==> config.mk <==
export PLATFORM = asap7
export DESIGN_NAME = sync_fifo_reader
export DESIGN_NICKNAME = d
export VERILOG_FILES = /design/src/rtl/fifo_pkg.sv /design/src/rtl/fifo_obuf2.sv /design/src/rtl/sync_fifo_reader.sv
export SDC_FILE = /design/constraint.sdc
export NUM_CORES = 1
export LEC_CHECK = 0
export BUFFER_PORTS_ARGS = -buffer_cell BUFx2_ASAP7_75t_R
export CAP_MARGIN = 20
export CORE_ASPECT_RATIO = 0.7
export CORE_MARGIN = 1.5
export CORE_UTILIZATION = 56
export CORNER = TC
export CTS_CLUSTER_DIAMETER = 10
export DETAILED_ROUTE_END_ITERATION = 10
export PLACE_DENSITY = 0.81
export SLEW_MARGIN = 10
export SYNTH_ARGS = -nofsm -noshare
export SYNTH_HDL_FRONTEND = slang
export SYNTH_SLANG_ARGS = --single-unit
==> constraint.sdc <==
# times in ps, capacitances in fF
create_clock -name clk -period 290 [get_ports clk]
set_clock_uncertainty 10 [all_clocks]
set_input_delay 14.5 -clock clk [delete_from_list [all_inputs] [get_ports clk]]
set_output_delay 14.5 -clock clk [all_outputs]
set_load 2 [all_outputs]
==> src/rtl/fifo_pkg.sv <==
// Shared constants and helpers for the Sync_FIFO family (FIFO, writer, reader).
// The reader's output buffer depth is fixed at two entries to hide the FIFO's registered read.
package fifo_pkg;

  localparam int DWIDTH_DEF = 16;
  localparam int OBUF_DEPTH = 2;
  localparam int OBUF_CNT_W = $clog2(OBUF_DEPTH + 1);

  typedef logic [OBUF_CNT_W-1:0] obuf_cnt_t;

  // True when one more word can be requested: buffered + in flight - leaving < depth.
  function automatic logic has_credit(input obuf_cnt_t count, input logic inflight,
                                      input logic pop);
    logic [OBUF_CNT_W:0] occ;
    occ = {1'b0, count} + {{OBUF_CNT_W{1'b0}}, inflight} - {{OBUF_CNT_W{1'b0}}, pop};
    return occ < (OBUF_CNT_W + 1)'(OBUF_DEPTH);
  endfunction

endpackage

==> src/rtl/fifo_obuf2.sv <==
// Two-entry circular output queue used by sync_fifo_reader.
// Push writes the tail, pop advances the head; both may occur in one cycle. Flush empties it.
module fifo_obuf2
  import fifo_pkg::*;
#(
  parameter int DWIDTH = DWIDTH_DEF
) (
  input  logic              clk,
  input  logic              rstn,
  input  logic              push_i,
  input  logic [DWIDTH-1:0] push_data_i,
  input  logic              pop_i,
  input  logic              flush_i,
  output logic [DWIDTH-1:0] head_o,
  output obuf_cnt_t         count_o
);

  logic [DWIDTH-1:0] mem_q [OBUF_DEPTH];
  logic              wr_ptr_q, wr_ptr_d;
  logic              rd_ptr_q, rd_ptr_d;
  obuf_cnt_t         count_q, count_d;

  always_comb begin
    // NOTE: every next-state signal gets a default first so no path leaves it unassigned (no latch).
    wr_ptr_d = wr_ptr_q;
    rd_ptr_d = rd_ptr_q;
    count_d  = count_q;
    if (flush_i) begin
      wr_ptr_d = 1'b0;
      rd_ptr_d = 1'b0;
      count_d  = '0;
    end else begin
      if (push_i) wr_ptr_d = ~wr_ptr_q;
      if (pop_i)  rd_ptr_d = ~rd_ptr_q;
      count_d = count_q + obuf_cnt_t'(push_i) - obuf_cnt_t'(pop_i);
    end
  end

  always_ff @(posedge clk or negedge rstn) begin
    if (!rstn) begin
      // NOTE: sequential state uses non-blocking assignments so all registers update together.
      wr_ptr_q <= 1'b0;
      rd_ptr_q <= 1'b0;
      count_q  <= '0;
    end else begin
      wr_ptr_q <= wr_ptr_d;
      rd_ptr_q <= rd_ptr_d;
      count_q  <= count_d;
    end
  end

  // NOTE: the storage is reset too, so m_data reads a defined zero out of reset.
  always_ff @(posedge clk or negedge rstn) begin
    if (!rstn) begin
      for (int i = 0; i < OBUF_DEPTH; i++) mem_q[i] <= '0;
    end else if (push_i && !flush_i) begin
      mem_q[wr_ptr_q] <= push_data_i;
    end
  end

  assign head_o  = mem_q[rd_ptr_q];
  assign count_o = count_q;

endmodule

==> src/rtl/sync_fifo_reader.sv <==
// Read-side controller for Sync_FIFO: pops words and presents them on a valid/ready stream.
// A credit of two (buffered + in flight) lets it sustain one word per clock despite the read latency.
module sync_fifo_reader
  import fifo_pkg::*;
#(
  parameter int DWIDTH = DWIDTH_DEF,
  parameter int CNT_W  = 16
) (
  input  logic              clk,
  input  logic              rstn,
  input  logic              fifo_empty,
  input  logic [DWIDTH-1:0] fifo_dout,
  output logic              fifo_rd_en,
  input  logic              flush,
  output logic              m_valid,
  input  logic              m_ready,
  output logic [DWIDTH-1:0] m_data,
  output logic [CNT_W-1:0]  xfer_cnt,
  output logic              busy
);

  logic             run_q;
  logic             inflight_q;
  logic [CNT_W-1:0] xfer_cnt_q, xfer_cnt_d;
  obuf_cnt_t        count;
  logic             pop;
  logic             push;

  // Flush discards the returning word and suppresses both the pop and the counter step.
  assign pop  = m_valid && m_ready && !flush;
  assign push = inflight_q && !flush;

  // run_q holds off the first pop until the first clock edge after reset release.
  assign fifo_rd_en = run_q && !fifo_empty && !flush && has_credit(count, inflight_q, pop);

  assign xfer_cnt_d = xfer_cnt_q + CNT_W'(pop);

  always_ff @(posedge clk or negedge rstn) begin
    if (!rstn) begin
      run_q      <= 1'b0;
      inflight_q <= 1'b0;
      xfer_cnt_q <= '0;
    end else begin
      run_q      <= 1'b1;
      inflight_q <= fifo_rd_en;
      xfer_cnt_q <= xfer_cnt_d;
    end
  end

  fifo_obuf2 #(
    .DWIDTH (DWIDTH)
  ) u_obuf (
    .clk         (clk),
    .rstn        (rstn),
    .push_i      (push),
    .push_data_i (fifo_dout),
    .pop_i       (pop),
    .flush_i     (flush),
    .head_o      (m_data),
    .count_o     (count)
  );

  assign m_valid  = (count != '0);
  assign busy     = m_valid || inflight_q;
  assign xfer_cnt = xfer_cnt_q;

endmodule

==> asap7_excerpts/config.mk <==
# From asap7/config.mk (excerpt)
# A value set with ?= is a default, which the design's own settings replace.
export DONT_USE_CELLS          = *x1p*_ASAP7* *xp*_ASAP7*
export DONT_USE_CELLS          += SDF* ICG*
export IO_PLACER_H             ?= M4
export IO_PLACER_V             ?= M5
export PLACE_DENSITY ?= 0.60
export MIN_ROUTING_LAYER       ?= M2
export MIN_CLK_ROUTING_LAYER   ?= M4
export MAX_ROUTING_LAYER       ?= M7
==> asap7_excerpts/tech.lef <==
# From asap7/lef/asap7_tech_1x_201209.lef (excerpt)
LAYER M2
  TYPE ROUTING ;
  DIRECTION HORIZONTAL ;
  WIDTH 0.018 ;
  PITCH 0.045 0.036 ;
END M2
LAYER M3
  TYPE ROUTING ;
  DIRECTION VERTICAL ;
  PITCH 0.036 ;
  WIDTH 0.018 ;
END M3
LAYER M4
  TYPE ROUTING ;
  DIRECTION HORIZONTAL ;
  PITCH 0.048 ;
  WIDTH 0.024 ;
END M4
LAYER M5
  TYPE ROUTING ;
  DIRECTION VERTICAL ;
  PITCH 0.048 ;
  WIDTH 0.024 ;
END M5
LAYER M6
  TYPE ROUTING ;
  DIRECTION HORIZONTAL ;
  PITCH 0.064 ;
  WIDTH 0.032 ;
END M6
LAYER M7
  TYPE ROUTING ;
  DIRECTION VERTICAL ;
  PITCH 0.064 ;
  WIDTH 0.032 ;
  TYPE ROUTING ;
  DIRECTION VERTICAL ;
END M7
# From asap7/lef/asap7sc7p5t_28_R_1x_220121a.lef (excerpt)
SITE asap7sc7p5t
  CLASS CORE ;
  SIZE 0.054 BY 0.270 ;
END asap7sc7p5t
==> asap7_excerpts/setRC.tcl <==
# From asap7/setRC.tcl (excerpt)
# Resistance in kohm and capacitance in fF, per um of wire. Final timing uses extracted values instead.
set_layer_rc -layer M2 -resistance 4.62311E-02 -capacitance 1.84542E-01
set_layer_rc -layer M3 -resistance 3.63251E-02 -capacitance 1.53955E-01
set_layer_rc -layer M4 -resistance 2.03083E-02 -capacitance 1.89434E-01
set_layer_rc -layer M5 -resistance 1.93005E-02 -capacitance 1.71593E-01
set_layer_rc -layer M6 -resistance 1.18619E-02 -capacitance 1.76146E-01
set_layer_rc -layer M7 -resistance 1.25311E-02 -capacitance 1.47030E-01
set_wire_rc -signal -resistance 3.23151E-02 -capacitance 1.73323E-01
set_wire_rc -clock -resistance 5.13971E-02 -capacitance 1.44549E-01
==> asap7_excerpts/cells.lib <==
/* Excerpt of the cell library that the flow read, with its values unchanged. Cells: for some kinds
   of gate, the type with the most instances after synthesis (run 1). It also covers part of the
   worst setup path after layout (run 1). Delay tables are given for some arcs of that path, cut to
   the rows and columns near its slews and loads. Where several tables fit an arc's edges, the
   slowest sets its delay; tables that set no delay on this path are left out. Units and nominal
   conditions, the same in each file, are given once. Other cells, attributes and tables are
   omitted. */
/* asap7/lib/NLDM/asap7sc7p5t_AO_RVT_TT_nldm_211120.lib.gz */
library (asap7sc7p5t_AO_RVT_TT_nldm_211120) {
  delay_model : table_lookup;
  capacitive_load_unit (1,ff);
  leakage_power_unit : "1pW";
  time_unit : "1ps";
  voltage_unit : "1V";
  nom_temperature : 25;
  nom_voltage : 0.7;
  operating_conditions (PVT_0P7V_25C) {
    process : 1;
    temperature : 25;
    voltage : 0.7;
  }
  cell (AO21x1_ASAP7_75t_R) {
    area : 0.08748;
    leakage_power () {
      value : 121.333;
    }
    pin (Y) {
      direction : output;
      function : "(A1 * A2) + (B)";
    }
    pin (A1) {
      direction : input;
      capacitance : 0.556025;
      rise_capacitance : 0.556025;
      fall_capacitance : 0.547479;
    }
    pin (A2) {
      direction : input;
      capacitance : 0.57002;
      rise_capacitance : 0.57002;
      fall_capacitance : 0.56961;
    }
    pin (B) {
      direction : input;
      capacitance : 0.570737;
      rise_capacitance : 0.56451;
      fall_capacitance : 0.570737;
    }
  }
}
/* asap7/lib/NLDM/asap7sc7p5t_INVBUF_RVT_TT_nldm_220122.lib.gz */
library (asap7sc7p5t_INVBUF_RVT_TT_nldm_211120) {
  cell (INVx1_ASAP7_75t_R) {
    area : 0.04374;
    leakage_power () {
      value : 51.1588;
    }
    pin (Y) {
      direction : output;
      function : "!A";
    }
    pin (A) {
      direction : input;
      capacitance : 0.619928;
      rise_capacitance : 0.619928;
      fall_capacitance : 0.619647;
    }
  }
}
/* asap7/lib/NLDM/asap7sc7p5t_OA_RVT_TT_nldm_211120.lib.gz */
library (asap7sc7p5t_OA_RVT_TT_nldm_211120) {
  cell (OA21x2_ASAP7_75t_R) {
    area : 0.10206;
    leakage_power () {
      value : 177.822;
    }
    pin (Y) {
      direction : output;
      function : "(A1 * B) + (A2 * B)";
    }
    pin (A1) {
      direction : input;
      capacitance : 0.554684;
      rise_capacitance : 0.547145;
      fall_capacitance : 0.554684;
    }
    pin (A2) {
      direction : input;
      capacitance : 0.584891;
      rise_capacitance : 0.583924;
      fall_capacitance : 0.584891;
    }
    pin (B) {
      direction : input;
      capacitance : 0.572654;
      rise_capacitance : 0.572654;
      fall_capacitance : 0.565111;
    }
  }
}
/* asap7/lib/NLDM/asap7sc7p5t_SEQ_RVT_TT_nldm_220123.lib */
library (asap7sc7p5t_SEQ_RVT_TT_nldm_220123) {
  lu_table_template (delay_template_7x7) {
    variable_1 : input_net_transition;
    variable_2 : total_output_net_capacitance;
  }
  cell (DFFASRHQNx1_ASAP7_75t_R) {
    area : 0.37908;
    leakage_power () {
      value : 288.555;
    }
    pin (QN) {
      direction : output;
      function : "IQN";
      timing () {
        related_pin : "CLK";
        timing_sense : non_unate;
        timing_type : rising_edge;
        cell_fall (delay_template_7x7) {
          index_1 ("40, 80");
          index_2 ("1.44, 2.88");
          values ( \
            "68.8819, 77.9739", \
            "77.1001, 86.1947" \
          );
        }
      }
    }
    pin (CLK) {
      direction : input;
      capacitance : 0.462899;
      rise_capacitance : 0.462899;
      fall_capacitance : 0.461096;
    }
    pin (D) {
      direction : input;
      capacitance : 0.561679;
      rise_capacitance : 0.561679;
      fall_capacitance : 0.558755;
    }
    pin (RESETN) {
      direction : input;
      capacitance : 0.73979;
      rise_capacitance : 0.73979;
      fall_capacitance : 0.737324;
    }
    pin (SETN) {
      direction : input;
      capacitance : 1.07945;
      rise_capacitance : 1.07724;
      fall_capacitance : 1.07945;
    }
    ff (IQN,IQNN) {
      clear : "!SETN";
      clocked_on : "CLK";
      next_state : "!D";
      preset : "!RESETN";
    }
  }
}
/* asap7/lib/NLDM/asap7sc7p5t_SIMPLE_RVT_TT_nldm_211120.lib.gz */
library (asap7sc7p5t_SIMPLE_RVT_TT_nldm_211120) {
  lu_table_template (delay_template_7x7_x1) {
    variable_1 : input_net_transition;
    variable_2 : total_output_net_capacitance;
  }
  cell (AND2x4_ASAP7_75t_R) {
    area : 0.1458;
    pin (Y) {
      direction : output;
      function : "(A * B)";
      timing () {
        related_pin : "A";
        timing_sense : positive_unate;
        timing_type : combinational;
        cell_fall (delay_template_7x7_x1) {
          index_1 ("20, 40");
          index_2 ("2.88, 5.76");
          values ( \
            "24.7494, 27.8549", \
            "31.4456, 34.5488" \
          );
        }
      }
    }
    pin (A) {
      direction : input;
      capacitance : 1.02282;
      rise_capacitance : 1.02282;
      fall_capacitance : 1.00014;
    }
    pin (B) {
      direction : input;
      capacitance : 0.986417;
      rise_capacitance : 0.98545;
      fall_capacitance : 0.986417;
    }
  }
  cell (NAND2x1_ASAP7_75t_R) {
    area : 0.08748;
    leakage_power () {
      value : 91.2355;
    }
    pin (Y) {
      direction : output;
      function : "(!A) + (!B)";
    }
    pin (A) {
      direction : input;
      capacitance : 0.990183;
      rise_capacitance : 0.990183;
      fall_capacitance : 0.953971;
    }
    pin (B) {
      direction : input;
      capacitance : 0.990331;
      rise_capacitance : 0.988843;
      fall_capacitance : 0.990331;
    }
  }
  cell (OR5x1_ASAP7_75t_R) {
    area : 0.11664;
    pin (Y) {
      direction : output;
      function : "(A) + (B) + (C) + (D) + (E)";
      timing () {
        related_pin : "C";
        timing_sense : positive_unate;
        timing_type : combinational;
        cell_fall (delay_template_7x7_x1) {
          index_1 ("40, 80");
          index_2 ("0.72, 1.44");
          values ( \
            "50.0224, 54.5835", \
            "56.4011, 61.1034" \
          );
        }
      }
    }
    pin (A) {
      direction : input;
      capacitance : 0.516661;
      rise_capacitance : 0.516661;
      fall_capacitance : 0.515297;
    }
    pin (B) {
      direction : input;
      capacitance : 0.469667;
      rise_capacitance : 0.458156;
      fall_capacitance : 0.469667;
    }
    pin (C) {
      direction : input;
      capacitance : 0.468006;
      rise_capacitance : 0.456165;
      fall_capacitance : 0.468006;
    }
    pin (D) {
      direction : input;
      capacitance : 0.468636;
      rise_capacitance : 0.457041;
      fall_capacitance : 0.468636;
    }
    pin (E) {
      direction : input;
      capacitance : 0.505944;
      rise_capacitance : 0.493509;
      fall_capacitance : 0.505944;
    }
  }
  cell (OR5x2_ASAP7_75t_R) {
    area : 0.13122;
    pin (Y) {
      direction : output;
      function : "(A) + (B) + (C) + (D) + (E)";
      timing () {
        related_pin : "B";
        timing_sense : positive_unate;
        timing_type : combinational;
        cell_fall (delay_template_7x7_x1) {
          index_1 ("5, 10");
          index_2 ("5.76, 11.52");
          values ( \
            "63.8479, 76.7867", \
            "64.9469, 77.9017" \
          );
        }
      }
    }
    pin (A) {
      direction : input;
      capacitance : 0.517105;
      rise_capacitance : 0.517105;
      fall_capacitance : 0.514961;
    }
    pin (B) {
      direction : input;
      capacitance : 0.469478;
      rise_capacitance : 0.457891;
      fall_capacitance : 0.469478;
    }
    pin (C) {
      direction : input;
      capacitance : 0.467634;
      rise_capacitance : 0.455843;
      fall_capacitance : 0.467634;
    }
    pin (D) {
      direction : input;
      capacitance : 0.469152;
      rise_capacitance : 0.456559;
      fall_capacitance : 0.469152;
    }
    pin (E) {
      direction : input;
      capacitance : 0.506193;
      rise_capacitance : 0.492703;
      fall_capacitance : 0.506193;
    }
  }
  cell (XNOR2x2_ASAP7_75t_R) {
    area : 0.16038;
    pin (Y) {
      direction : output;
      function : "(A * B) + (!A * !B)";
      timing () {
        related_pin : "B";
        timing_sense : negative_unate;
        timing_type : combinational;
        when : "!A";
        cell_rise (delay_template_7x7_x1) {
          index_1 ("5, 10, 20");
          index_2 ("1.44, 2.88");
          values ( \
            "28.2009, 31.5034", \
            "29.7374, 33.0178", \
            "32.7222, 36.0274" \
          );
        }
      }
    }
    pin (A) {
      direction : input;
      capacitance : 0.972655;
      rise_capacitance : 0.968393;
      fall_capacitance : 0.972655;
    }
    pin (B) {
      direction : input;
      capacitance : 0.940348;
      rise_capacitance : 0.940348;
      fall_capacitance : 0.83577;
    }
  }
}
Cells and area after synthesis (run 1), for the excerpt's cell types

Cells by type:

| cell             | number | area of all instances (sq um) |
|---|---|---|
| DFFASRHQNx1      | 54     | 20.470 |
| INVx1            | 40     | 1.750 |
| OA21x2           | 36     | 3.674 |
| NAND2x1          | 35     | 3.062 |
| AO21x1           | 17     | 1.487 |
| XNOR2x2          | 9      | 1.443 |
| OR5x1            | 4      | 0.467 |
| AND2x4           | 1      | 0.146 |
| other types (14) | 67     | 6.517 |
| all cells        | 263    | 39.016 |

Cell delays on the worst setup path of the routed design (run 1)

Extracted parasitics: loads include the wires, and delays are computed at the effective capacitance, not at the whole load.

Path type: register to register
Launch clock arrival: 57.0 ps

Arcs:

| cell        | arc     | edges      | wire delay to the input (ps) | input transition (ps) | load capacitance (fF) | arc delay (ps) |
|---|---|---|---|---|---|---|
| DFFASRHQNx1 | CLK->QN | rise->fall | 0.0                          | 44.1                  | 2.00                  | 73.2 |
| AND2x4      | A->Y    | fall->fall | 0.2                          | 32.6                  | 1.82                  | 27.8 |
| OR5x2       | B->Y    | fall->fall | 0.1                          | 8.5                   | 9.73                  | 72.7 |
| OR5x1       | C->Y    | fall->fall | 2.1                          | 53.7                  | 0.90                  | 53.4 |
| XNOR2x2     | B->Y    | fall->rise | 0.1                          | 17.7                  | 0.63                  | 30.2 |

Arrival: 316.7 ps
Required time: 322.6 ps
Path slack: 5.9 ps

==> results of run 1 <==
-- registers in the layout, summed over array words and instances (netlist names) --
signal and flops:
inflight_q 1, run_q 1, u_obuf.count_o 2, u_obuf.mem_q 32, u_obuf.rd_ptr_q 1, u_obuf.wr_ptr_q 1, xfer_cnt 16
-- kinds of logic (layout without fill, tap and decap cells) --
| family | after synthesis | after routing |
|---|---|---|
| and+or+nand+nor | 84 | 84 |
| AOI/OAI and AO/OA | 55 | 55 |
| DFF | 54 | 54 |
| other | 1 | 55 |
| xor gates and xnor gates | 16 | 16 |
| buffers and inverters | 53 | 186 |
-- timing repair --
action                                 in CTS  in global routing
pin swaps                                   0                  1
hold buffers                               74                  0
setup endpoints to repair                   3                  6
endpoints found under the hold margin      91                  0
resized for setup                           1                  2
-- per-stage QoR --
step	util (%)	hold WS, ps	cells
6_report	78.7	3.22	500
5_1_grt	78.7	1.65	500
4_1_cts	78.7	0.722	500
3_5_place_dp	69.7	30.9	419
3_3_place_gp	69.7	30.7	419
2_1_floorplan	-	-16.7	317
-- placed cells by master (no fill, tap or decap), types with 2 or more instances in the layout --
master,instances
AND2x2_ASAP7_75t_R,4
XNOR2x1_ASAP7_75t_R,6
NAND2x1_ASAP7_75t_R,35
AND3x1_ASAP7_75t_R,3
BUFx2_ASAP7_75t_R,134
DFFASRHQNx1_ASAP7_75t_R,54
AO21x1_ASAP7_75t_R,17
INVx1_ASAP7_75t_R,40
OR3x1_ASAP7_75t_R,9
OR2x2_ASAP7_75t_R,3
OR4x1_ASAP7_75t_R,8
OA21x2_ASAP7_75t_R,36
XNOR2x2_ASAP7_75t_R,9
NOR2x1_ASAP7_75t_R,16
OR5x1_ASAP7_75t_R,3
OAI21x1_ASAP7_75t_R,2
TIEHIx1_ASAP7_75t_R,55
BUFx3_ASAP7_75t_R,8
-- final timing paths --
check                                                to  cells past startpoint
setup / recovery                 xfer_cnt[15]$_DFF_PN0_                      4
hold / removal              u_obuf.count_o[1]$_DFF_PN0_                      5
setup reg to reg                 xfer_cnt[15]$_DFF_PN0_                      4
hold reg to reg             u_obuf.mem_q[1]$_DFFE_PN0P_                      2
max in group asynchronous        xfer_cnt[13]$_DFF_PN0_                      4
min in group asynchronous  u_obuf.mem_q[13]$_DFFE_PN0P_                      4
-- report_power, final --
part | total (mW) | switching, mW | internal, mW
combinational | 0.216 | 0.0912 | 0.125
sequential | 0.263 | 0.0304 | 0.233
clock | 0.0976 | 0.0668 | 0.0308
total | 0.577 | 0.188 | 0.389
-- layout make-up --
type                       count  area, µm²
clock buffer                   6      0.539
tie                           55       2.41
timing repair buffer         139       10.4
multi-input combinational    155       15.7
clock inverter                 1     0.0729
tap                           50       1.46
sequential                    54       20.5
inverter                      40       1.75
fill                         330       14.3
-- worst min-delay path, stage by stage --
cell,delay [ps]
BUFx2_ASAP7_75t_R,13
BUFx2_ASAP7_75t_R,21
BUFx2_ASAP7_75t_R,23
OR3x1_ASAP7_75t_R,15
INVx1_ASAP7_75t_R,7
-- routing by layer --
metal  track usage [%]  up-vias  routed length, µm
M1                   -     1139                  -
M2                16.6     1602                271
M3                14.8      170                374
M4                2.51       37                 71
M5                1.70        0                 24
M6                   0        0                  0
M7                   0        -                  0
==> impl_table.tex, run 1 <==
\begin{tabular}{lr}
\hline
Metric & Value \\
\hline
\multicolumn{2}{l}{\textbf{STA}} \\
\quad Total count of max-transition violations in the final report & 0 \\
\quad Fmax achieved & about 3.5 GHz \\
\quad Endpoints failing setup & 0 \\
\quad Final total negative setup slack & 0 ps \\
\quad Period utilization & a little over nine tenths \\
\quad Hold Violations, Final & 0 \\
\quad Slew at the pin closest to its max-slew limit & about 180 ps \\
\quad Shortest clock period the worst path allows after layout & 284 ps \\
\quad Slew headroom & a little over two fifths \\
\quad Unrepaired setup endpoints after global routing & false \\
\quad Final worst setup slack & roughly 5.9 ps \\
\multicolumn{2}{l}{\textbf{Min path}} \\
\quad Worst min path class & in2reg \\
\quad Start point of the worst hold path & flush \\
\multicolumn{2}{l}{\textbf{Logic synthesis}} \\
\quad Average cell area after synthesis & about 0.15 µm² \\
\quad Share of the synthesized area in the top cell type & between 50 and 60\% \\
\quad Ys flop type & DFFASRHQNx1\_ASAP7\_75t\_R \\
\quad Cell with the most instances after synthesis & DFFASRHQNx1\_ASAP7\_75t\_R \\
\quad Synthesized instance count & about 260 \\
\quad Part of the Yosys area used for sequential elements & a little over half \\
\quad Post-synthesis simple-gate area fraction & between 15 and 20\% \\
\quad Count of warnings emitted by yosys & 1 \\
\quad Cell Area, Synth & roughly 40 µm² \\
\quad Synth area leader & DFFASRHQNx1\_ASAP7\_75t\_R \\
\quad Count of distinct cell types in the synthesized netlist & 22 \\
\quad Share of the synthesized area in compound gates (AO/OA/AOI/OAI) & roughly 14\% \\
\quad Fraction of the mapped netlist area in adder cells & 0\% \\
\quad Most numerous cell types in the synthesized netlist & DFFASRHQNx1\_ASAP7\_75t\_R (54), INVx1\_ASAP7\_75t\_R (40), OA21x2\_ASAP7\_75t\_R (36) \\
\quad Leading cell types by total area after synthesis & DFFASRHQNx1\_ASAP7\_75t\_R (52\%), OA21x2\_ASAP7\_75t\_R (9.4\%), NAND2x1\_ASAP7\_75t\_R (7.8\%), INVx1\_ASAP7\_75t\_R (4.5\%), AO21x1\_ASAP7\_75t\_R (3.8\%) \\
\quad Async set or reset register ratio after synthesis & 100\% \\
\quad Largest family of logic cells by synthesized area & simple AND/OR/NAND/NOR gates \\
\quad Fraction of synthesized cell area in xor and xnor cells & about 6.8\% \\
\quad Synthesized flop and latch total & 54 \\
\multicolumn{2}{l}{\textbf{Floorplan}} \\
\quad Placeable core area & about 67 µm² \\
\quad Number of placement rows & 25 \\
\quad Die Area & 130 µm² \\
\quad \# IOs & between 50 and 60 \\
\quad Die X & $\sim$13 µm \\
\quad Initial Utilization & 58.2\% \\
\quad Die Span Y & approximately 10 µm \\
\multicolumn{2}{l}{\textbf{Routing}} \\
\quad Routed length per placed instance & between 1 and 1.5 µm \\
\quad Violation count after the first detailed-routing iteration & between 70 and 80 \\
\quad Vias per Instance & 5.90 \\
\quad DRT Pass-1 Iters & 4 \\
\quad Number of design rule violations left after detail routing & 0 \\
\quad ANT nets after route & 0 \\
\quad Post-Route WL & about 740 µm \\
\quad Via count & between 2000 and 3000 \\
\multicolumn{2}{l}{\textbf{Final layout}} \\
\quad Antenna cell count & 0 \\
\quad Post-layout instance area & between 50 and 60 µm² \\
\quad Layout area overhead & 35.3\% \\
\quad Number of nets in the layout & $\sim$470 \\
\quad Fraction of final layout cells sized beyond drive strength 1 & 44.7\% \\
\multicolumn{2}{l}{\textbf{Critical path}} \\
\quad Kind of end point of the critical path & flop \\
\quad Crit path DAT & $\sim$320 ps \\
\quad R2R setup slack & approximately 5.9 ps \\
\quad Critical path type & reg2reg \\
\quad Launching point of the worst reg2reg path & u\_obuf.count\_o[1]\$\_DFF\_PN0\_ \\
\quad Cell with the largest stage delay on the worst path & DFFASRHQNx1\_ASAP7\_75t\_R \\
\quad Maximum fanout encountered on the critical timing path & 13 \\
\quad Critical path's largest stage delay & between 70 and 80 ps \\
\quad Setup crit start kind & flop \\
\quad Ordered list of cells on the worst path & AND2x4 > OR5x2 > OR5x1 > XNOR2x2 \\
\quad Worst Setup SP & u\_obuf.count\_o[1]\$\_DFF\_PN0\_ \\
\quad Family with the most delay on the worst path & simple AND/OR/NAND/NOR gates \\
\quad Worst Path Required & around 320 ps \\
\quad Buffers \& Inverters on Critical Path & 0 \\
\multicolumn{2}{l}{\textbf{Placed design}} \\
\quad Worst slack at placement & around 2.8 ps \\
\quad HPWL after DPL & around 490 µm \\
\quad Post-DP Area & between 40 and 50 µm² \\
\quad Port Buf Inserts & between 50 and 60 \\
\quad Routability congestion estimate & approximately 0.54 \\
\multicolumn{2}{l}{\textbf{Clocking}} \\
\quad Root buffer cell & BUFx2\_ASAP7\_75t\_R \\
\quad Clock network latency to the later pin of the worst-skew pair & approximately 57 ps \\
\quad H-Tree Level Count & 2 \\
\quad Clock sink count & 54 \\
\quad TritonCTS Buffers & 5 \\
\quad Post-CTS setup-driven buffer insertion count & 0 \\
\quad TritonCTS clock tree & built \\
\quad Maximum clock insertion buffer count & 2 \\
\quad Clock edge transition at the registers on the reported setup and hold paths & 44 ps \\
\multicolumn{2}{l}{\textbf{Global route}} \\
\quad Number of global-route vias before repair & 2864 \\
\quad Maximum number of pins on one net before global-route repair & 55 \\
\quad Overflow after GRT & 0 \\
\quad Global-route usage over all layers & around 7.3\% \\
\quad First-pass GRT wire length & $\sim$1.3 mm \\
\multicolumn{2}{l}{\textbf{Power}} \\
\quad Total power & 577 µW \\
\quad Leakage & 36.0 nW \\
\quad Cell area power density & $\sim$11000 nW/µm² \\
\quad Max rail drop VDD & approximately 4 mV \\
\multicolumn{2}{l}{\textbf{Outcome}} \\
\quad Run status & complete, no violations \\
\multicolumn{2}{l}{\textbf{Job}} \\
\quad Max-cap violation count & 0 \\
\hline
\end{tabular}
(Power assumes the default switching activity.)
==> inputs of run 2 (changes only) <==
Settings changed: CORE_UTILIZATION 56 to 60, PLACE_DENSITY 0.81 to 0.86.
Clock period 290 ps to 350 ps, I/O delays scaled along.
==> run 2 against run 1 <==
Net effect:
- clock power decreased by 5.4%
- largest cell class unchanged
- sequential share of layout area rose by 0.47 points
- via count is essentially flat
- hold slack got worse by 4.3 ps
- the flow now finishes with violations (hold timing)
==> impl_table.tex, run 2 (synthesized netlist as in run 1, its figures left out) <==
\begin{tabular}{lr}
\hline
Metric & Value \\
\hline
\multicolumn{2}{l}{\textbf{Outcome}} \\
\quad Run status & finished, violations left \\
\quad Violated checks & hold timing \\
\multicolumn{2}{l}{\textbf{Critical path}} \\
\quad Worst Path Required & 382 ps (+60 ps) \\
\quad Setup crit start kind & flop \\
\quad Family with the most delay on the worst path & simple AND/OR/NAND/NOR gates \\
\quad Kind of end point of the critical path & flop \\
\quad Critical path type & reg2reg \\
\quad Maximum fanout encountered on the critical timing path & 14 (+1) \\
\quad Ordered list of cells on the worst path & AND2x4 > OR5x1 > OR5x1 > XNOR2x2 \\
\quad Crit path DAT & 353 ps (+36 ps) \\
\quad Buffers \& Inverters on Critical Path & 0 (unchanged) \\
\quad Cell with the largest stage delay on the worst path & OR5x1\_ASAP7\_75t\_R \\
\quad Critical Path Most Common Cell & OR5x1\_ASAP7\_75t\_R \\
\quad Critical path's largest stage delay & 86 ps (+13 ps) \\
\multicolumn{2}{l}{\textbf{Routing}} \\
\quad Vias per Instance & 6.01 (+1.9\%) \\
\quad Violation count after the first detailed-routing iteration & 96 (+28\%) \\
\quad ANT nets after route & 0 (unchanged) \\
\quad Post-Route WL & 759 µm (+2.4\%) \\
\quad DRT Pass-1 Iters & 3 (-1) \\
\quad Via count & 2949 (+0.034\%) \\
\quad Number of design rule violations left after detail routing & 0 (unchanged) \\
\quad Routed length per placed instance & 1.55 µm (+4.3\%) \\
\multicolumn{2}{l}{\textbf{Floorplan}} \\
\quad Initial Utilization & 62.6\% (+4.5 points) \\
\quad Number of placement rows & 24 (-4.0\%) \\
\quad Placeable core area & 62.3 µm² (-7.1\%) \\
\quad \# IOs & 56 (unchanged) \\
\quad Die Area & 123 µm² (-4.9\%) \\
\quad Die X & 12.6 µm (-2.6\%) \\
\quad Die Span Y & 9.75 µm (-2.4\%) \\
\multicolumn{2}{l}{\textbf{Final layout}} \\
\quad Multi-input logic area & 15.7 µm² (about the same) \\
\quad Fraction of final layout cells sized beyond drive strength 1 & 43.6\% (-1.1 points) \\
\quad Filler instances & 287 (-13\%) \\
\quad Most common library cell in the layout ignoring fill and taps & BUFx2\_ASAP7\_75t\_R \\
\quad Highest-count cells in the layout ignoring fill and taps & BUFx2\_ASAP7\_75t\_R (133), TIEHIx1\_ASAP7\_75t\_R (55), DFFASRHQNx1\_ASAP7\_75t\_R (54), INVx1\_ASAP7\_75t\_R (40), OA21x2\_ASAP7\_75t\_R (36) \\
\quad Largest reg by FF count & u\_obuf.mem\_q \\
\quad Flip-flop count of the largest register after layout & 32 (unchanged) \\
\quad Antenna cell count & 0 (unchanged) \\
\quad Number of nets in the layout & 463 (-1.7\%) \\
\quad Layout area overhead & 33.7\% \\
\quad FF+latch area & 20.5 µm² (unchanged) \\
\multicolumn{2}{l}{\textbf{Global route}} \\
\quad First-pass GRT wire length & 1.27 mm (+0.24\%) \\
\quad Number of global-route vias before repair & 2742 (-4.3\%) \\
\quad Overflow after GRT & 0 (unchanged) \\
\quad Maximum number of pins on one net before global-route repair & 55 (unchanged) \\
\quad Global-route usage over all layers & 7.61\% (+0.30 points) \\
\multicolumn{2}{l}{\textbf{STA}} \\
\quad Slew headroom & 24.6\% (-19 points) \\
\quad Shortest clock period the worst path allows after layout & 321 ps (+36.5 ps) \\
\quad Unrepaired setup endpoints after global routing & false \\
\quad Final hold slack & -1.06 ps (-4.28 ps) \\
\quad Period utilization & 91.6\% (-6.4 points) \\
\quad Endpoints failing setup & 0 (unchanged) \\
\quad Slew at the pin closest to its max-slew limit & 241 ps (+61.4 ps) \\
\quad Fmax achieved & 3.12 GHz (-11\%) \\
\quad Final total negative setup slack & 0 ps (unchanged) \\
\quad Total count of max-transition violations in the final report & 0 (unchanged) \\
\quad Hold Violations, Final & 3 (+3) \\
\multicolumn{2}{l}{\textbf{Power}} \\
\quad Total power & 488 µW (-16\%) \\
\quad Cell area power density & 9350 nW/µm² (-14\%) \\
\quad Max rail drop VDD & 3.72 mV (-4.8\%) \\
\quad Leakage & 35.0 nW (-2.8\%) \\
\multicolumn{2}{l}{\textbf{Clocking}} \\
\quad Clock network latency to the later pin of the worst-skew pair & 57 ps (about the same) \\
\quad TritonCTS clock tree & built \\
\quad Clock edge transition at the registers on the reported setup and hold paths & 45 ps (about the same) \\
\quad TritonCTS Buffers & 5 (unchanged) \\
\quad Cells resized by post-CTS repair & 0 (-1) \\
\quad H-Tree Level Count & 2 (unchanged) \\
\quad Root buffer cell & BUFx2\_ASAP7\_75t\_R \\
\quad Maximum clock insertion buffer count & 2 (unchanged) \\
\quad Clock sink count & 54 (unchanged) \\
\multicolumn{2}{l}{\textbf{Placed design}} \\
\quad Port Buf Inserts & 55 (unchanged) \\
\quad HPWL after DPL & 470 µm (-4.1\%) \\
\quad Routability congestion estimate & 0.513 (-4.8\%) \\
\multicolumn{2}{l}{\textbf{Job}} \\
\quad Max-cap violation count & 0 (unchanged) \\
\multicolumn{2}{l}{\textbf{Min path}} \\
\quad Worst min path class & in2async \\
\hline
\end{tabular}
==> run 2: cell types whose count changed in the layout (fill, tap and decap cells not counted) <==
cell,before,now
INVx3_ASAP7_75t_R,1,0
BUFx10_ASAP7_75t_R,0,1
BUFx6f_ASAP7_75t_R,1,0
OR5x2_ASAP7_75t_R,1,0
BUFx2_ASAP7_75t_R,134,133
BUFx3_ASAP7_75t_R,8,4
OR5x1_ASAP7_75t_R,3,4
BUFx4f_ASAP7_75t_R,1,0
==> run 2: area by class of cell <==
class / instances / share of cell area (%)
multi-input combinational: 155 / 30.1
timing repair buffer: 131 / 18.4
clock buffer: 8 / 1.57
inverter: 40 / 3.35
sequential: 54 / 39.3
tap: 48 / 2.68
tie: 55 / 4.61
==> run 2: worst paths after layout <==
| kind | startpoint | depth (start not counted) | slack (ps) | end |
|---|---|---|---|---|
| min | rstn | 2 | -1 | xfer_cnt[0]$_DFF_PN0_ |
| max reg2reg | u_obuf.count_o[1]$_DFF_PN0_ | 4 | 29 | xfer_cnt[14]$_DFF_PN0_ |
| min in group clk | fifo_dout[11] | 4 | 5 | u_obuf.mem_q[11]$_DFFE_PN0P_ |
| min reg2reg | u_obuf.mem_q[9]$_DFFE_PN0P_ | 2 | 57 | u_obuf.mem_q[9]$_DFFE_PN0P_ |
| max | u_obuf.count_o[1]$_DFF_PN0_ | 4 | 29 | xfer_cnt[14]$_DFF_PN0_ |
| max in group asynchronous | rstn | 2 | 273 | u_obuf.mem_q[4]$_DFFE_PN0P_ |
==> run 2: metal layers <==
metal | wire length, µm | global-route usage, % | part of all wire [%] | vias to the layer above
M4 | 79 | 2.29 | 10 | 39
M1 | - | - | - | 1125
M2 | 248 | 16.7 | 33 | 1597
M5 | 21 | 1.72 | 2.8 | 0
M7 | 0 | 0 | 0 | -
M6 | 0 | 0 | 0 | 0
M3 | 409 | 16.1 | 54 | 188
==> run 2: per-stage QoR <==
step                cells  worst slack (ps)  util, %  cell area [µm²]
global placement      411              42.5     74.0             46.1
detailed placement    411              41.0     74.0             46.1
global route          491              21.2     83.7             52.2
floorplan             317              65.8        -             41.4
CTS                   486              33.3     83.1             51.8
finish                491              29.5     83.7             52.2
==> run 2: power breakdown <==
| part | internal, mW | total [mW] | switching, mW |
|---|---|---|---|
| Sequential | 0.193 | 0.221 | 0.0279 |
| Clock | 0.0389 | 0.0923 | 0.0533 |
| Combinational | 0.100 | 0.174 | 0.0741 |
| Total | 0.332 | 0.488 | 0.155 |
==> run 2: repair_timing <==
item,4_1_cts,5_1_grt
endpoints found under the setup margin,0,0
hold endpoints to repair,77,5
hold buffers,67,5
setup buffers,0,0
==> inputs of run 3 (changes only) <==
Settings changed: CORE_UTILIZATION 60 to 61, PLACE_DENSITY 0.86 to 0.87, SYNTH_HIERARCHICAL from default to 1, SYNTH_MINIMUM_KEEP_SIZE from default to 0.
==> run 3 against run 2 <==
Net effect:
- the run now ends clean
- cell area is essentially flat
- via count down 0.54%
- clock power is 2.8% higher
==> impl_table.tex, run 3 <==
\begin{tabular}{lr}
\hline
Metric & Value \\
\hline
\multicolumn{2}{l}{\textbf{Critical path}} \\
\quad Cell with the largest stage delay on the worst path & OR5x1\_ASAP7\_75t\_R \\
\quad Ordered list of cells on the worst path & INVx1 > NOR2x1 > OR5x1 > BUFx3 > OR3x1 > XNOR2x2 \\
\quad Critical path's largest stage delay & 77 ps (-9 ps) \\
\quad Worst Setup SP & u\_obuf/count\_o[1]\$\_DFF\_PN0\_ \\
\quad Critical path type & reg2reg \\
\quad Maximum fanout encountered on the critical timing path & 8 (-6) \\
\quad Crit path DAT & 355 ps (+2 ps) \\
\quad Setup crit start kind & flop \\
\quad Kind of end point of the critical path & flop \\
\quad Launching point of the worst reg2reg path & u\_obuf/count\_o[1]\$\_DFF\_PN0\_ \\
\quad Worst Path Required & 385 ps (+3 ps) \\
\multicolumn{2}{l}{\textbf{Min path}} \\
\quad Worst min path class & in2async \\
\multicolumn{2}{l}{\textbf{Placed design}} \\
\quad Port Buf Inserts & 55 (unchanged) \\
\quad Worst slack at placement & 37.4 ps (-3.61 ps) \\
\quad HPWL after DPL & 501 µm (+6.7\%) \\
\quad Routability congestion estimate & 0.539 (+5.1\%) \\
\multicolumn{2}{l}{\textbf{STA}} \\
\quad Hold Violations, Final & 0 (-3) \\
\quad Final total negative setup slack & 0 ps (unchanged) \\
\quad Total count of max-transition violations in the final report & 0 (unchanged) \\
\quad Unrepaired setup endpoints after global routing & false \\
\quad Endpoints failing setup & 0 (unchanged) \\
\quad Slew at the pin closest to its max-slew limit & 245 ps (+3.97 ps) \\
\quad Slew headroom & 23.3\% (-1.2 points) \\
\quad Shortest clock period the worst path allows after layout & 320 ps (-0.574 ps) \\
\quad Fmax achieved & 3.13 GHz (+0.18\%) \\
\quad Final worst setup slack & 30.0 ps (+0.574 ps) \\
\quad Period utilization & 91.4\% (-0.16 points) \\
\multicolumn{2}{l}{\textbf{Logic synthesis}} \\
\quad Part of the Yosys area used for sequential elements & 51.3\% (-1.2 points) \\
\quad Average cell area after synthesis & 0.149 µm² (+0.45\%) \\
\quad Synth area leader & DFFASRHQNx1\_ASAP7\_75t\_R \\
\quad Cell with the most instances after synthesis & DFFASRHQNx1\_ASAP7\_75t\_R \\
\quad Most numerous cell types in the synthesized netlist & DFFASRHQNx1\_ASAP7\_75t\_R (54), INVx1\_ASAP7\_75t\_R (42), NOR2x1\_ASAP7\_75t\_R (34) \\
\quad Share of the synthesized area in the top cell type & 51.3\% (-1.2 points) \\
\quad Cell Area, Synth & 39.9 µm² (+2.4\%) \\
\quad Synthesized flop and latch total & 54 (unchanged) \\
\quad Count of warnings emitted by yosys & 33 (+32) \\
\quad Async set or reset register ratio after synthesis & 100\% (unchanged) \\
\quad Synthesized instance count & 268 (+1.9\%) \\
\quad Ys flop type & DFFASRHQNx1\_ASAP7\_75t\_R \\
\quad Count of distinct cell types in the synthesized netlist & 26 (+18\%) \\
\quad Leading cell types by total area after synthesis & DFFASRHQNx1\_ASAP7\_75t\_R (51\%), NOR2x1\_ASAP7\_75t\_R (7.4\%), OA21x2\_ASAP7\_75t\_R (4.9\%), XNOR2x2\_ASAP7\_75t\_R (4.8\%), INVx1\_ASAP7\_75t\_R (4.6\%) \\
\multicolumn{2}{l}{\textbf{Clocking}} \\
\quad Clock network latency to the later pin of the worst-skew pair & 59 ps (+2 ps) \\
\quad TritonCTS clock tree & built \\
\quad Clock edge transition at the registers on the reported setup and hold paths & 48 ps (+3 ps) \\
\quad TritonCTS Buffers & 5 (unchanged) \\
\quad Clock sink count & 54 (unchanged) \\
\quad Root buffer cell & BUFx2\_ASAP7\_75t\_R \\
\quad Post-CTS setup-driven buffer insertion count & 0 (unchanged) \\
\quad Maximum clock insertion buffer count & 2 (unchanged) \\
\quad Cells resized by post-CTS repair & 0 (unchanged) \\
\quad H-Tree Level Count & 2 (unchanged) \\
\multicolumn{2}{l}{\textbf{Routing}} \\
\quad Via count & 2933 (-0.54\%) \\
\quad DRT Pass-1 Iters & 3 (unchanged) \\
\quad Violation count after the first detailed-routing iteration & 67 (-30\%) \\
\quad Sum of M3 wire segment lengths after detailed routing & 411 µm (+0.49\%) \\
\quad Routed wl M4 & 77 µm (-2.5\%) \\
\quad Post-Route WL & 776 µm (+2.2\%) \\
\quad Number of design rule violations left after detail routing & 0 (unchanged) \\
\quad Vias per Instance & 5.99 (-0.34\%) \\
\quad Wl on M2 & 257 µm (+3.6\%) \\
\quad Routed length per placed instance & 1.58 µm (+2.4\%) \\
\quad ANT nets after route & 0 (unchanged) \\
\multicolumn{2}{l}{\textbf{Floorplan}} \\
\quad Initial Utilization & 64.1\% (+1.5 points) \\
\quad Die X & 12.7 µm (+0.25\%) \\
\quad Die Span Y & 9.77 µm (+0.23\%) \\
\quad Placeable core area & 62.3 µm² (unchanged) \\
\quad Die Area & 124 µm² (+0.48\%) \\
\quad Number of placement rows & 24 (unchanged) \\
\quad \# IOs & 56 (unchanged) \\
\multicolumn{2}{l}{\textbf{Global route}} \\
\quad Maximum number of pins on one net before global-route repair & 55 (unchanged) \\
\quad Global-route usage over all layers & 7.82\% (+0.21 points) \\
\quad First-pass GRT wire length & 1.31 mm (+3.5\%) \\
\quad Overflow after GRT & 0 (unchanged) \\
\quad Number of global-route vias before repair & 2856 (+4.2\%) \\
\multicolumn{2}{l}{\textbf{Final layout}} \\
\quad Flip-flop count of the largest register after layout & 32 (unchanged) \\
\quad Most common library cell in the layout ignoring fill and taps & BUFx2\_ASAP7\_75t\_R \\
\quad Core utilization of the finished layout & 83.8\% (about the same) \\
\quad Fraction of final layout cells sized beyond drive strength 1 & 42.8\% (-0.81 points) \\
\quad Highest-count cells in the layout ignoring fill and taps & BUFx2\_ASAP7\_75t\_R (127), TIEHIx1\_ASAP7\_75t\_R (55), DFFASRHQNx1\_ASAP7\_75t\_R (54), INVx1\_ASAP7\_75t\_R (42), NOR2x1\_ASAP7\_75t\_R (34) \\
\quad Antenna cell count & 0 (unchanged) \\
\quad Number of nets in the layout & 462 (-0.22\%) \\
\quad Largest reg by FF count & u\_obuf/mem\_q \\
\quad Layout area overhead & 30.6\% \\
\multicolumn{2}{l}{\textbf{Job}} \\
\quad Max-cap violation count & 0 (unchanged) \\
\multicolumn{2}{l}{\textbf{Power}} \\
\quad Leakage & 36.0 nW (+3.0\%) \\
\quad Cell area power density & 9660 nW/µm² (+3.2\%) \\
\quad Max rail drop VDD & 3.81 mV (+2.4\%) \\
\quad Total power & 504 µW (+3.3\%) \\
\multicolumn{2}{l}{\textbf{Outcome}} \\
\quad Run status & complete, no violations \\
\hline
\end{tabular}
==> run 3: changes by cell type after synthesis, moves of 3 or more <==
| cell | delta |
|---|---|
| NAND2x1_ASAP7_75t_R | -14 |
| BUFx2_ASAP7_75t_R | -7 |
| OA21x2_ASAP7_75t_R | -17 |
| AND2x2_ASAP7_75t_R | +3 |
| XNOR2x2_ASAP7_75t_R | +3 |
| NOR2x1_ASAP7_75t_R | +18 |
| AO21x2_ASAP7_75t_R | +13 |
| AO21x1_ASAP7_75t_R | +3 |
==> run 3: worst paths after layout <==
check                           cells past startpoint  slack (ps)                      endpoint
worst max-delay path                                6          30        xfer_cnt[13]$_DFF_PN0_
worst min-delay path                                2           1          inflight_q$_DFF_PN0_
worst max register to register                      6          30        xfer_cnt[13]$_DFF_PN0_
worst min register to register                      2          59   u_obuf/mem_q[0]$_DFFE_PN0P_
max in group asynchronous                           2         273  u_obuf/mem_q[26]$_DFFE_PN0P_
min in group clk                                    4           3  u_obuf/mem_q[19]$_DFFE_PN0P_
==> run 3: what timing repair did <==
action / 4_1_cts / 5_1_grt
hold buffers: 65 / 2
setup endpoints to repair: 0 / 0
endpoints found under the hold margin: 91 / 3
==> run 3: cell families after synthesis <==
logic type | synth area share (%)
AO/OA/AOI/OAI | 13.7
XOR/XNOR | 6.57
buffers and inverters | 8.54
flip-flops | 51.3
other | 0.219
AND/OR/NAND/NOR | 19.7
==> run 3: where the power goes <==
group	switching, mW	internal (mW)
combinational	0.0777	0.103
sequential	0.0319	0.196
clock	0.0572	0.0377
total	0.167	0.337
==> run 3: cell type report <==
cell class | count | area, µm²
fillers | 282 | 10.1
repair buffers | 124 | 9.13
multi-input cells | 157 | 16.0
inverters | 44 | 1.97
clock buffers | 7 | 0.744
clock inverters | 1 | 0.0875
flip-flops and latches | 54 | 20.5
tie cells | 55 | 2.41
well taps | 48 | 1.40
==> run 3: layer usage <==
layer	global-route usage [%]	vias up	share of wire, %
M7	0	-	0
M6	0	0	0
M5	1.74	0	3.6
M4	2.09	42	9.9
M3	17.4	220	53
M2	16.5	1549	33
M1	-	1122	-
==> run 3: stage by stage <==
stage / area, µm² / std cells / hold slack [ps]
6_report: 52.2 / 490 / 1.24
5_1_grt: 52.2 / 490 / 0.322
4_1_cts: 52.0 / 488 / 0.208
3_5_place_dp: 46.5 / 415 / 33.7
3_3_place_gp: 46.5 / 415 / 33.5
2_1_floorplan: 42.3 / 321 / -13.7
==> run 3: critical path, delay by kind of cell (launching register included) <==
kind | cells | cell delay [ps]
XOR/XNOR | 1 | 30
buffers and inverters | 2 | 59
flip-flops | 1 | 70
AND/OR/NAND/NOR | 3 | 136
